### src/rtl/glb_stream_reader_if.sv
// Bundle of the control, RAM read port and output stream signals of
// glb_stream_reader. The master modport is the reader's own view.
interface glb_stream_reader_if #(
  parameter int DATA_WIDTH = 16,
  parameter int ADDR       = 10,
  parameter int LEN_W      = 11
);
  logic                  start;
  logic [ADDR-1:0]       base_addr;
  logic [LEN_W-1:0]      length;
  logic                  busy;
  logic                  done;
  logic                  bram_re;
  logic [ADDR-1:0]       bram_addr;
  logic [DATA_WIDTH-1:0] bram_rdata;
  logic [DATA_WIDTH-1:0] out_data;
  logic                  out_valid;
  logic                  out_ready;

  modport master (
    input  start, base_addr, length, bram_rdata, out_ready,
    output busy, done, bram_re, bram_addr, out_data, out_valid
  );

  modport slave (
    output start, base_addr, length, bram_rdata, out_ready,
    input  busy, done, bram_re, bram_addr, out_data, out_valid
  );
endinterface

### src/rtl/glb_stream_reader.sv
// Read-side port master for one GLB block RAM port. Fetches length words
// starting at base_addr (wrapping at DEPTH) and streams them through a
// 2-entry FIFO that absorbs the one-cycle RAM read latency and back-pressure.
module glb_stream_reader #(
  parameter int DATA_WIDTH = 16,
  parameter int DEPTH      = 1024,
  parameter int ADDR       = $clog2(DEPTH),
  parameter int LEN_W      = $clog2(DEPTH) + 1
) (
  input logic                 clk,
  input logic                 reset,
  glb_stream_reader_if.master bus
);

  typedef enum logic [1:0] {
    IDLE  = 2'd0,
    READ  = 2'd1,
    DRAIN = 2'd2,
    DONE  = 2'd3
  } state_t;

  localparam logic [ADDR:0] DEPTH_W = (ADDR+1)'(DEPTH);

  state_t                state_r;
  state_t                state_next_s;

  logic [LEN_W-1:0]      length_r;
  logic [LEN_W-1:0]      issued_r;
  logic [LEN_W-1:0]      issued_next_s;
  logic [ADDR-1:0]       addr_ptr_r;
  logic [ADDR-1:0]       issue_addr_s;
  logic                  issue_s;

  logic                  busy_r;
  logic                  done_r;
  logic                  bram_re_r;
  logic [ADDR-1:0]       bram_addr_r;

  logic [DATA_WIDTH-1:0] buf_r [2];
  logic                  wr_ptr_r;
  logic                  rd_ptr_r;
  logic [1:0]            count_r;
  logic                  push_s;
  logic                  pop_s;
  logic [2:0]            occ_s;
  logic                  room_s;

  // Next address with explicit wrap so DEPTH need not be a power of two.
  function automatic logic [ADDR-1:0] addr_inc(input logic [ADDR-1:0] a);
    logic [ADDR:0] sum;
    logic [ADDR:0] diff;
    sum  = {1'b0, a} + {{ADDR{1'b0}}, 1'b1};
    diff = sum - DEPTH_W;
    if (sum >= DEPTH_W) begin
      addr_inc = diff[ADDR-1:0];
    end else begin
      addr_inc = sum[ADDR-1:0];
    end
  endfunction

  // A read issued last cycle always lands in the FIFO this cycle.
  assign push_s = bram_re_r;
  assign pop_s  = (count_r != 2'd0) & bus.out_ready;

  // Occupancy after this edge if nothing new is issued; issue only below 2.
  always_comb begin
    occ_s  = {1'b0, count_r} + {2'b00, bram_re_r} - {2'b00, pop_s};
    room_s = (occ_s < 3'd2);
  end

  // Next-state and read-issue decision.
  always_comb begin
    state_next_s  = state_r;
    issue_s       = 1'b0;
    issue_addr_s  = addr_ptr_r;
    issued_next_s = issued_r;
    case (state_r)
      IDLE: begin
        if (bus.start) begin
          if (bus.length != {LEN_W{1'b0}}) begin
            state_next_s  = READ;
            issue_s       = 1'b1;
            issue_addr_s  = bus.base_addr;
            issued_next_s = LEN_W'(1'b1);
          end else begin
            state_next_s = DONE;
          end
        end else begin
          state_next_s = IDLE;
        end
      end
      READ: begin
        if (issued_r < length_r) begin
          if (room_s) begin
            issue_s       = 1'b1;
            issued_next_s = issued_r + LEN_W'(1'b1);
            if (issued_next_s == length_r) begin
              state_next_s = DRAIN;
            end else begin
              state_next_s = READ;
            end
          end else begin
            state_next_s = READ;
          end
        end else begin
          state_next_s = DRAIN;
        end
      end
      DRAIN: begin
        if ((count_r == 2'd0) && !bram_re_r) begin
          state_next_s = DONE;
        end else begin
          state_next_s = DRAIN;
        end
      end
      DONE: begin
        state_next_s = IDLE;
      end
      default: begin
        state_next_s = IDLE;
      end
    endcase
  end

  // State register.
  always_ff @(posedge clk or posedge reset) begin
    if (reset) begin
      state_r <= IDLE;
    end else begin
      state_r <= state_next_s;
    end
  end

  // Registered status, RAM port and transfer bookkeeping.
  always_ff @(posedge clk or posedge reset) begin
    if (reset) begin
      busy_r      <= 1'b0;
      done_r      <= 1'b0;
      bram_re_r   <= 1'b0;
      bram_addr_r <= {ADDR{1'b0}};
      addr_ptr_r  <= {ADDR{1'b0}};
      issued_r    <= {LEN_W{1'b0}};
      length_r    <= {LEN_W{1'b0}};
    end else begin
      busy_r    <= (state_next_s == READ) || (state_next_s == DRAIN);
      done_r    <= (state_next_s == DONE);
      bram_re_r <= issue_s;
      if (issue_s) begin
        bram_addr_r <= issue_addr_s;
        addr_ptr_r  <= addr_inc(issue_addr_s);
        issued_r    <= issued_next_s;
      end
      if ((state_r == IDLE) && bus.start) begin
        length_r <= bus.length;
      end
    end
  end

  // Two-entry in-order FIFO between RAM read data and the output stream.
  always_ff @(posedge clk or posedge reset) begin
    if (reset) begin
      buf_r[0] <= {DATA_WIDTH{1'b0}};
      buf_r[1] <= {DATA_WIDTH{1'b0}};
      wr_ptr_r <= 1'b0;
      rd_ptr_r <= 1'b0;
      count_r  <= 2'd0;
    end else begin
      if (push_s) begin
        buf_r[wr_ptr_r] <= bus.bram_rdata;
        wr_ptr_r        <= ~wr_ptr_r;
      end
      if (pop_s) begin
        rd_ptr_r <= ~rd_ptr_r;
      end
      case ({push_s, pop_s})
        2'b10:   count_r <= count_r + 2'd1;
        2'b01:   count_r <= count_r - 2'd1;
        default: count_r <= count_r;
      endcase
    end
  end

  assign bus.busy      = busy_r;
  assign bus.done      = done_r;
  assign bus.bram_re   = bram_re_r;
  assign bus.bram_addr = bram_addr_r;
  assign bus.out_valid = (count_r != 2'd0);
  assign bus.out_data  = buf_r[rd_ptr_r];

endmodule

### src/flat_wrapper.sv
// flat-port wrapper written by rule: the top's interface ports become plain ports
module glb_stream_reader_flat 
#(
  parameter int DATA_WIDTH = 16,
  parameter int DEPTH      = 1024,
  parameter int ADDR       = $clog2(DEPTH),
  parameter int LEN_W      = $clog2(DEPTH) + 1
)
  (clk, reset, bus_start, bus_base_addr, bus_length, bus_bram_rdata, bus_out_ready, bus_busy, bus_done, bus_bram_re, bus_bram_addr, bus_out_data, bus_out_valid);
  glb_stream_reader_if #(.DATA_WIDTH(DATA_WIDTH), .ADDR(ADDR), .LEN_W(LEN_W)) bus_i ();
  input logic clk;
  input logic reset;
  input wire logic [$bits(bus_i.start)-1:0] bus_start;
  input wire logic [$bits(bus_i.base_addr)-1:0] bus_base_addr;
  input wire logic [$bits(bus_i.length)-1:0] bus_length;
  input wire logic [$bits(bus_i.bram_rdata)-1:0] bus_bram_rdata;
  input wire logic [$bits(bus_i.out_ready)-1:0] bus_out_ready;
  output wire logic [$bits(bus_i.busy)-1:0] bus_busy;
  output wire logic [$bits(bus_i.done)-1:0] bus_done;
  output wire logic [$bits(bus_i.bram_re)-1:0] bus_bram_re;
  output wire logic [$bits(bus_i.bram_addr)-1:0] bus_bram_addr;
  output wire logic [$bits(bus_i.out_data)-1:0] bus_out_data;
  output wire logic [$bits(bus_i.out_valid)-1:0] bus_out_valid;
  assign bus_i.start = bus_start;
  assign bus_i.base_addr = bus_base_addr;
  assign bus_i.length = bus_length;
  assign bus_i.bram_rdata = bus_bram_rdata;
  assign bus_i.out_ready = bus_out_ready;
  assign bus_busy = bus_i.busy;
  assign bus_done = bus_i.done;
  assign bus_bram_re = bus_i.bram_re;
  assign bus_bram_addr = bus_i.bram_addr;
  assign bus_out_data = bus_i.out_data;
  assign bus_out_valid = bus_i.out_valid;
  glb_stream_reader #(.DATA_WIDTH(DATA_WIDTH), .DEPTH(DEPTH), .ADDR(ADDR), .LEN_W(LEN_W)) u_core (.clk(clk), .reset(reset), .bus(bus_i));
endmodule
### config.mk
export PLATFORM = asap7
export DESIGN_NAME = glb_stream_reader_flat
export DESIGN_NICKNAME = d
export VERILOG_FILES = /design/src/rtl/glb_stream_reader_if.sv /design/src/rtl/glb_stream_reader.sv /design/src/flat_wrapper.sv
export SDC_FILE = /design/constraint.sdc
export NUM_CORES = 1
export LEC_CHECK = 0
export BUFFER_PORTS_ARGS = -buffer_cell BUFx2_ASAP7_75t_R
export CAP_MARGIN = 25
export CORE_MARGIN = 1.2
export CORE_UTILIZATION = 53
export CORNER = TC
export CTS_BUF_LIST = BUFx8_ASAP7_75t_R
export CTS_CLUSTER_DIAMETER = 5
export DETAILED_ROUTE_END_ITERATION = 8
export GPL_ROUTABILITY_DRIVEN = 0
export PLACE_DENSITY = 0.87
export SYNTH_ARGS = -nofsm -noshare
export SYNTH_HDL_FRONTEND = slang
export SYNTH_SLANG_ARGS = --single-unit
### constraint.sdc
# times in ps, capacitances in fF
create_clock -name clk -period 870 [get_ports clk]
set_clock_uncertainty 20 [all_clocks]
set_input_delay 0 -clock clk [delete_from_list [all_inputs] [get_ports clk]]
set_output_delay 0 -clock clk [all_outputs]
set_load 1 [all_outputs]
==> results of run 1 <==
[power by group through the flow]
stage               logic [mW]  clock network, mW  registers, mW
floorplan                0.317                  0          0.228
global placement         0.355                  0          0.236
detailed placement       0.360                  0          0.237
CTS                      0.396             0.0828          0.235
global route             0.419             0.0863          0.238
finish                   0.401             0.0815          0.235
[worst reg2reg max path, stage delays in order, from the launching register on]
cell and delay, ps:
DFFASRHQNx1 91, INVx1 34, AO22x1 35, AO32x1 37, NOR2x1 12, OA21x2 62, NOR2x1 108, INVx2 85
AND3x1 42, AO21x1 16
[per-layer routing]
metal,vias up,track usage,share of wire
M7,-,0,0
M6,0,0,0
M5,0,0.0292,0.027
M4,39,0.0239,0.092
M3,364,0.206,0.53
M2,3071,0.205,0.34
M1,2163,-,-
[per-stage QoR]
step | instance area, um^2 | setup WS (ps)
3_5_place_dp | 80.7 | 323
6_report | 93.4 | 309
3_3_place_gp | 80.7 | 335
2_1_floorplan | 75.0 | 486
4_1_cts | 93.4 | 321
5_1_grt | 93.4 | 288
[area by class of cell]
type	count	area (um^2)	share of cell area
Clock buffer	10	1.75	0.0187
Tie cell	83	3.63	0.0389
Clock inverter	6	0.394	0.00422
Tap cell	84	2.45	0.0262
Sequential cell	83	31.5	0.337
Timing Repair Buffer	218	15.9	0.171
Inverter	58	2.57	0.0275
Multi-Input combinational cell	342	35.2	0.377
[worst paths after layout]
check                                                      end                             start
setup / recovery              u_core.addr_ptr_r[7]$_DFFE_PP0P_    u_core.issued_r[8]$_DFFE_PP0P_
hold / removal             u_core.bus.bram_addr[5]$_DFFE_PP0P_                  bus_base_addr[5]
setup reg to reg              u_core.addr_ptr_r[7]$_DFFE_PP0P_    u_core.issued_r[8]$_DFFE_PP0P_
hold reg to reg               u_core.addr_ptr_r[4]$_DFFE_PP0P_  u_core.addr_ptr_r[4]$_DFFE_PP0P_
max in group asynchronous      u_core.issued_r[10]$_DFFE_PP0P_                             reset
min in group asynchronous            u_core.bus.busy$_DFF_PP0_                             reset
[flip-flops by register name (all words and copies together) (netlist names)]
signal / flops
u_core.bus.done: 1
u_core.buf_r: 32
u_core.addr_ptr_r: 10
u_core.rd_ptr_r: 1
u_core.issued_r: 11
u_core.count_r: 2
u_core.bus.bram_re: 1
u_core.wr_ptr_r: 1
u_core.bus.busy: 1
u_core.bus.bram_addr: 10
u_core.state_r: 2
u_core.length_r: 11
[kinds of logic (layout without fill, tap and decap cells)]
| kind of cell | after synthesis | in the layout | share of synthesized area |
|---|---|---|---|
| XOR/XNOR | 26 | 26 | 0.0588 |
| AO/OA/AOI/OAI | 140 | 140 | 0.206 |
| adder cells (fa/ha/maj) | 1 | 1 | 0.00184 |
| flip-flops | 83 | 83 | 0.440 |
| buffers and inverters | 86 | 292 | 0.0665 |
| AND/OR/NAND/NOR | 175 | 175 | 0.226 |
| other | 1 | 83 | 0.000612 |
[cells in the final DEF (no fill, tap or decap), drive strengths merged, types with 2 or more instances in the layout]
cell type / n
BUF: 228
OA21: 88
NAND2: 86
DFFASRHQN: 83
TIEHI: 83
INV: 64
AO21: 26
XNOR2: 19
OR3: 18
OR2: 15
NOR2: 14
AND2: 11
OR4: 11
AO22: 10
AND3: 9
XOR2: 7
NOR3: 4
OAI21: 4
OA211: 3
AOI21: 3
AOI22: 2
NAND3: 2
OR5: 2
AND4: 2
[repair_timing]
item,in CTS,in global routing
hold endpoints to repair,94,0
hold buffers,145,0
setup buffers,0,0
endpoints found under the setup margin,0,0
==> metrics.md, run 1 <==
| Metric | Value |
|---|---|
| Number of cells on the critical path | 9 |
| Initial core utilization | 0.545 |
| Overflow after GRT | 0 |
| Total GRT Usage | 0.0955 |
| CP Capture Type | flop |
| Share of cells above drive strength 1 | 0.478 |
| Cell Area, Synth | 71.4 um^2 |
| Ratio of final minimum period to clock period | 0.645 |
| Synthesized instance count | roughly 500 |
| Reg power frac | 0.328 |
| IO Count | 71 |
| H-tree levels | 3 |
| Fmax | between 1500 and 2000 MHz |
| Arr. time, crit path | 577 ps |
| Placed cell count | between 700 and 800 |
| Clock-pin slew on the worst setup and hold paths | 17 ps |
| CTS buffer count | 9 |
| Worst vdd ir | 0.00322 V |
| Hpwl dp | 929 um |
| Final ANT Viol Nets | 0 |
| Outcome | completed |
| Global-route wire length before repair | 2460 um |
| Largest net degree at the start of global routing | 52 |
| Worst path required time | roughly 890 ps |
| Clock sinks | just over 80 |
| Final Routed Wirelength | roughly 1500 um |
| Die Wd | 14.0 um |
| Vias per cell | 6.38 |
| Net Sw Frac | 0.371 |
| Die area | a little under 200 um^2 |
| Routed wl M4 | around 140 um |
| Cell family with most CP delay | simple AND/OR/NAND/NOR gates |
| Commonest cells post-synth | 88 x OA21x2, 86 x NAND2x1, 83 x DFFASRHQNx1 |
| DR WL M3 | around 790 um |
| Clk pwr share | 0.114 |
| Pleak | between 60 and 70 nW |
| Worst-path fanout max | 27 |
| Crit start category | flop |
| # nets final | 836 |
| Async S/R FF share, synth | 1.00 |
| Endpoints failing hold | 0 |
| CORE AREA | 131 um^2 |
| Hold Crit Depth | 5 |
| Fillcell total | about 570 |
| Wire per inst | ~1.7 um |
| Worst path bufs/invs | 2 |
| R2R cell count | 9 |
| Final core occ | 0.713 |
| Tot Pwr | 0.718 mW |
| Worst Tran Pin Value | roughly 170 ps |
| Area delta synth->final | 30.7% |
| Port Buffers | 70 |
| # rows | 42 |
| Max_slew headroom | 0.470 |
| # DRC | 0 |
| Total iterations of the first detailed-routing run | 4 |
| Post-synth top area cell | DFFASRHQNx1 |
| Antenna Cells | 0 |
| Clk buf depth | 2 |
| Min Tclk post-route | approximately 560 ps |
| Skew-Pair Late Insertion Delay | 54 ps |
| Logic pwr share | 0.559 |
| CTS tree | done |
| Finished Layout Cells | 884 |
| M2 wire length | slightly above 500 um |
| Root Driver | BUFx8 |
| Yosys warns | 1 |
| Worst Hold Slack | between 2 and 2.5 ps |
| Hold Crit Class | input pin to flop |
| Slew Viols, Final | 0 |
| Seq/Total Area, Yosys | 0.440 |
| Synth top area share | 0.440 |
| PwrDens | between 7000 and 8000 nW/um^2 |
| DR vias | approximately 5600 |
| Synth unique cells | 38 |
| Setup Total Neg Slack | 0 ps |
| Vias in the first global route | roughly 5300 |
| Die height | between 10 and 15 um |
| Crit path cell chain | INVx1, AO22x1, AO32x1, NOR2x1, OA21x2, NOR2x1, INVx2, AND3x1, AO21x1 |
| DRT iter0 DRCs | 79 |
| Top_reg_cell synth | DFFASRHQNx1 |
| Pint | around 0.45 mW |
| RSZ-0062 raised after global routing | false |
| Syn Area/Cell | between 0.1 and 0.15 um^2 |
| Switching pwr | ~0.27 mW |
| Crit path top cell by count | NOR2x1 |
| Cts repair resizes | 0 |
| CP max-delay cell | NOR2x1 |
| Crit-path max cell delay | just under 100 ps |
| # setup viols final | 0 |
| Yosys reg bits | a little over 80 |
| Leading post-synthesis cells by cell area | DFFASRHQNx1 44%, OA21x2 13%, NAND2x1 11% |
| Internal reg-to-reg setup slack | a little over 300 ps |
| Most common cell in the netlist | OA21x2 |
| Max cap viols | 0 |
| Critical path type | flop to flop |
Power figures use the tool's default switching activity.
==> run 2, diff against run 1 <==
PLACE_DENSITY = 0.89   (was 0.87)
clock period = 485 ps   (was 870 ps; I/O delays follow)
==> run 2 against run 1 <==
The run now ends with negative hold slack unresolved. Sequential cell count unchanged. Design area up 0.67%. Via count rose by 0.50%. Die area stayed put. Worst setup slack got worse by 250 ps. Non-clock buffer count rose by 4. Clock-buffer cell count is 1 lower. Sequential share of layout area shrank 0.22 points. Cell count increased by 0.45%. Critical path type unchanged.
==> metrics.md, run 2 (synthesized netlist as in run 1, its figures left out) <==
| Metric | Value |
|---|---|
| Outcome | finished, violations left |
| Failing checks | negative hold slack |
| # nets final | 840 |
| Total iterations of the first detailed-routing run | 4 |
| Hpwl dp | 981 um |
| Commonest cells after routing, fill and taps aside | 215 x BUFx2, 88 x OA21x2, 86 x NAND2x1, 83 x DFFASRHQNx1, 83 x TIEHIx1 |
| Area delta synth->final | 31.6% |
| Worst Hold Slack | -7.53 ps |
| Worst vdd ir | between 0.005 and 0.006 V |
| CTS buffer count | 9 |
| Cell area after placement | 81.0 um^2 |
| Setup Total Neg Slack | 0 ps |
| Global-route wire length before repair | approximately 2500 um |
| DR vias | roughly 5700 |
| Max_slew headroom | 0.332 |
| Vias per cell | about 6.4 |
| Most flop-heavy register | u_core.buf_r |
| Final ANT Viol Nets | 0 |
| Hold Buf Count CTS | ~150 |
| Clk buf depth | 2 |
| Crit start category | flop |
| # rows | between 40 and 50 |
| Die Wd | around 14 um |
| H-tree levels | 3 |
| CP max-delay cell | DFFASRHQNx1 |
| IO Count | 71 |
| Top Registers | u_core.buf_r x32, u_core.issued_r x11, u_core.length_r x11 |
| Die area | ~200 um^2 |
| Design area | 94.0 um^2 |
| Final Routed Wirelength | about 1500 um |
| Overflow after GRT | 0 |
| DRT iter0 DRCs | between 100 and 150 |
| CTS tree | done |
| Share of cells above drive strength 1 | 0.483 |
| Crit path cell chain | AND3x4, OA31x2, OR3x1, AO222x2, OR4x1, XNOR2x1, AND2x2, AO21x2 |
| Max cap viols | 0 |
| Largest register FFs | 32 |
| Min Tclk post-route | approximately 430 ps |
| Port Buffers | 70 |
| Internal reg-to-reg setup slack | 59 ps |
| Worst-path fanout max | 21 |
| Final core occ | 0.717 |
| Initial core utilization | 0.545 |
| Cts repair resizes | 0 |
| Arr. time, crit path | around 460 ps |
| Root Driver | BUFx8 |
| Largest net degree at the start of global routing | 46 |
| Pleak | 67.3 nW |
| # DRC | 0 |
| CORE AREA | about 130 um^2 |
| R2R cell count | 8 |
| Total GRT Usage | 0.0955 |
| Worst path required time | just over 500 ps |
| Commonest non-fill, non-tap cell in the layout | BUFx2 |
| Slew Viols, Final | 0 |
| CP Capture Type | flop |
| Worst Tran Pin Value | between 200 and 250 ps |
| Ratio of final minimum period to clock period | 0.878 |
| RSZ-0062 raised after global routing | false |
| Fmax | approximately 2300 MHz |
| Clock-pin slew on the worst setup and hold paths | 18 ps |
| Antenna Cells | 0 |
| Clock sinks | slightly above 80 |
| Vias in the first global route | around 5500 |
| Die height | between 10 and 15 um |
| # setup viols final | 0 |
| Endpoints failing hold | 6 |
| PwrDens | roughly 14000 nW/um^2 |
| Skew-Pair Late Insertion Delay | between 50 and 60 ps |
| Post-CTS setup buffers | 0 |
| Wire per inst | roughly 1.7 um |
| Hold Crit Class | input pin to asynchronous set/reset pin |
| Crit-path max cell delay | approximately 72 ps |
| Critical path type | flop to flop |
==> run 2: changes by cell type in the layout (fill, tap and decap cells not counted), sizes merged <==
cell | before | now
CKINVDC | 0 | 1
BUF | 228 | 231
==> run 2: layout make-up <==
class | instances | area [um^2]
inverters | 58 | 2.57
fillers | 567 | 37.0
clock buffers | 9 | 1.57
clock inverters | 7 | 0.846
flip-flops and latches | 83 | 31.5
well taps | 84 | 2.45
tie cells | 83 | 3.63
multi-input cells | 342 | 35.2
repair buffers | 222 | 16.3
==> run 2: stage by stage <==
stage	total power, mW	setup slack, ps	instances
floorplan	0.978	101	594
global placement	1.07	70.0	727
detailed placement	1.08	63.2	727
CTS	1.29	61.2	888
global route	1.34	50.9	888
finish	1.30	59.0	888
==> run 2: worst paths after layout <==
kind                                                  endpoint                        startpoint
setup / recovery              u_core.addr_ptr_r[9]$_DFFE_PP0P_       u_core.state_r[0]$_DFF_PP0_
hold / removal                     u_core.rd_ptr_r$_DFFE_PP0P_                             reset
setup reg to reg              u_core.addr_ptr_r[9]$_DFFE_PP0P_       u_core.state_r[0]$_DFF_PP0_
hold reg to reg               u_core.addr_ptr_r[4]$_DFFE_PP0P_  u_core.addr_ptr_r[4]$_DFFE_PP0P_
max in group asynchronous  u_core.bus.bram_addr[5]$_DFFE_PP0P_                             reset
min in group clk                  u_core.buf_r[12]$_DFFE_PP0P_                bus_bram_rdata[12]
==> run 2: critical path: cells and delay by family, from the launching register on <==
family / cells / cell delay [ps]
flip-flops: 1 / 72
AND/OR/NAND/NOR: 4 / 159
XOR/XNOR: 1 / 23
AO/OA/AOI/OAI: 3 / 142
==> run 2: metal layers <==
| layer | up-vias | routed length (um) | GRT usage |
|---|---|---|---|
| M7 | - | 0 | 0 |
| M6 | 0 | 0 | 0 |
| M5 | 0 | 40 | 0.0243 |
| M4 | 43 | 139 | 0.0213 |
| M3 | 350 | 783 | 0.208 |
| M2 | 3102 | 527 | 0.210 |
| M1 | 2170 | - | - |
==> run 2: where the power goes <==
part	switching (mW)	total, mW	internal (mW)	leakage (nW)
combinational	0.322	0.723	0.401	49.4
clock	0.0797	0.151	0.0708	2.89
sequential	0.0846	0.422	0.337	15.0
==> run 3, diff against run 2 <==
==> constraint.sdc (replaced) <==
# times in ps, capacitances in fF
create_clock -name clk -period 485 [get_ports clk]
set_clock_uncertainty 20 [all_clocks]
set_input_delay 121.25 -clock clk [delete_from_list [all_inputs] [get_ports clk]]
set_output_delay 121.25 -clock clk [all_outputs]
set_load 1 [all_outputs]
==> run 3 against run 2 <==
Via count decreased by 13%. Design area decreased by 11%. Highest routed layer unchanged. Global-route usage decreased by 1.2 points. Clock power decreased by 3%. Clock-buffer cell count increased by 2. Sequential power decreased by 0.9%. Sequential share of layout area increased by 4.1 points. Hold slack improved by 48 ps. Worst setup slack improved by 10 ps. Critical path depth unchanged. Cell count decreased by 16%. Critical endpoint is now u_core.state_r[1]$_DFF_PP0_. The run now ends clean.
==> metrics.md, run 3 (synthesized netlist as in run 1, its figures left out) <==
| Metric | Value |
|---|---|
| Port Buffers | 70 |
| Most flop-heavy register | u_core.buf_r |
| Vias in the first global route | approximately 4700 |
| CORE AREA | ~130 um^2 |
| Placed cell count | around 730 |
| Net Sw Frac | 0.367 |
| Outcome | completed |
| Setup Total Neg Slack | 0 ps |
| CTS tree | done |
| Slew Viols, Final | 0 |
| Worst vdd ir | approximately 0.005 V |
| Clock-pin slew on the worst setup and hold paths | 16 ps |
| Die area | 196 um^2 |
| Commonest cells after routing, fill and taps aside | 88 x OA21x2, 86 x NAND2x1, 83 x DFFASRHQNx1, 83 x TIEHIx1, 70 x BUFx2 |
| Crit start category | flop |
| Tot Pwr | about 1.2 mW |
| Arr. time, crit path | approximately 430 ps |
| Final Routed Wirelength | 1300 um |
| CP Capture Type | flop |
| Max cap viols | 0 |
| DR vias | just under 5000 |
| Max_slew headroom | 0.171 |
| Die Wd | around 14 um |
| Finished Layout Cells | approximately 750 |
| # rows | between 40 and 50 |
| Largest net degree at the start of global routing | 45 |
| Fmax | 2400 MHz |
| Overflow after GRT | 0 |
| Die height | 14.0 um |
| Setup WS pre-CTS | between 15 and 20 ps |
| Pleak | slightly below 60 nW |
| Commonest non-fill, non-tap cell in the layout | OA21x2 |
| Hold Buf Count CTS | 0 |
| Global-route wire length before repair | ~2200 um |
| Root Driver | BUFx8 |
| Final ANT Viol Nets | 0 |
| Logic pwr share | 0.537 |
| RSZ-0062 raised after global routing | false |
| IO Count | slightly above 70 |
| Worst-path fanout max | 9 |
| Switching pwr | about 0.45 mW |
| Worst Hold Slack | ~40 ps |
| Clk buf depth | 2 |
| Ratio of final minimum period to clock period | 0.858 |
| CP max-delay cell | DFFASRHQNx1 |
| CTS buffer count | 9 |
| Critical path type | flop to flop |
| Hpwl dp | between 900 and 1000 um |
| Crit-path max cell delay | a little under 90 ps |
| # setup viols final | 0 |
| Design area | 83.7 um^2 |
| Wire per inst | ~1.7 um |
| Endpoints failing hold | 0 |
| Hold Crit Class | flop to flop |
| Crit path cell chain | OR5x1, OR4x2, XNOR2x1, OR3x1, AND3x1, OR4x1, NAND2x1, AO21x1 |
| Largest register FFs | 32 |
| Clk pwr share | 0.121 |
| Share of cells above drive strength 1 | 0.370 |
| Antenna Cells | 0 |
| Setup WS post-layout | between 60 and 70 ps |
| Cts repair resizes | 0 |
| Worst path required time | 502 ps |
| Min Tclk post-route | 416 ps |
| Area of the multi-input gates | between 30 and 40 um^2 |
| Post-CTS setup buffers | 0 |
| Top Registers | u_core.buf_r x32, u_core.issued_r x11, u_core.length_r x11 |
| FF/Latch Area | between 30 and 40 um^2 |
| PwrDens | about 15000 nW/um^2 |
| Cell area after placement | between 80 and 90 um^2 |
| Fillcell total | about 670 |
| # nets final | 700 |
| Clock sinks | 83 |
| # DRC | 0 |
| Area delta synth->final | 17.1% |
| Vias per cell | about 6.6 |
| Skew-Pair Late Insertion Delay | between 50 and 60 ps |
| H-tree levels | 3 |
| Final core occ | 0.639 |
| Total GRT Usage | 0.0836 |
| Reg power frac | 0.342 |
| Pint | between 0.7 and 0.8 mW |
| Total iterations of the first detailed-routing run | 4 |
| Initial core utilization | 0.545 |
| Worst Tran Pin Value | roughly 270 ps |
| DRT iter0 DRCs | around 130 |
-- run 3: cell type report --
type                       count  share of cell area
tie                           83              0.0434
clock buffer                  11              0.0230
clock inverter                 3             0.00227
tap                           84              0.0293
timing repair buffer          82              0.0749
sequential                    83               0.376
multi-input combinational    342               0.420
inverter                      58              0.0307
-- run 3: layer usage --
layer	track usage	vias to the layer above	routed length (um)
M7	0	-	0
M6	0	0	0
M5	0.0267	0	37
M4	0.0263	39	127
M3	0.171	250	656
M2	0.185	2749	480
M1	-	1888	-
-- run 3: worst paths after layout --
path,startpoint,endpoint,slack (ps),cells past startpoint
min reg2reg,u_core.addr_ptr_r[4]$_DFFE_PP0P_,u_core.addr_ptr_r[4]$_DFFE_PP0P_,40,1
min in group asynchronous,reset,u_core.buf_r[20]$_DFFE_PP0P_,81,2
max reg2reg,u_core.issued_r[1]$_DFFE_PP0P_,u_core.state_r[1]$_DFF_PP0_,69,8
max in group asynchronous,reset,u_core.addr_ptr_r[0]$_DFFE_PP0P_,246,3
min,u_core.addr_ptr_r[4]$_DFFE_PP0P_,u_core.addr_ptr_r[4]$_DFFE_PP0P_,40,1
max,u_core.issued_r[1]$_DFFE_PP0P_,u_core.state_r[1]$_DFF_PP0_,69,8
-- run 3: critical path, delay by kind of cell, from the launching register on --
kind / cells / cell delay (ps)
and+or+nand+nor: 6 / 241
DFF: 1 / 88
xor gates and xnor gates: 1 / 28
AOI/OAI and AO/OA: 1 / 19
-- run 3: power groups by stage --
stage / logic (mW) / registers [mW] / clock network (mW)
after global placement: 0.645 / 0.419 / 0
after CTS: 0.658 / 0.418 / 0.150
after detailed placement: 0.656 / 0.422 / 0
final: 0.656 / 0.418 / 0.147
after floorplan: 0.569 / 0.409 / 0
after global routing: 0.689 / 0.424 / 0.156
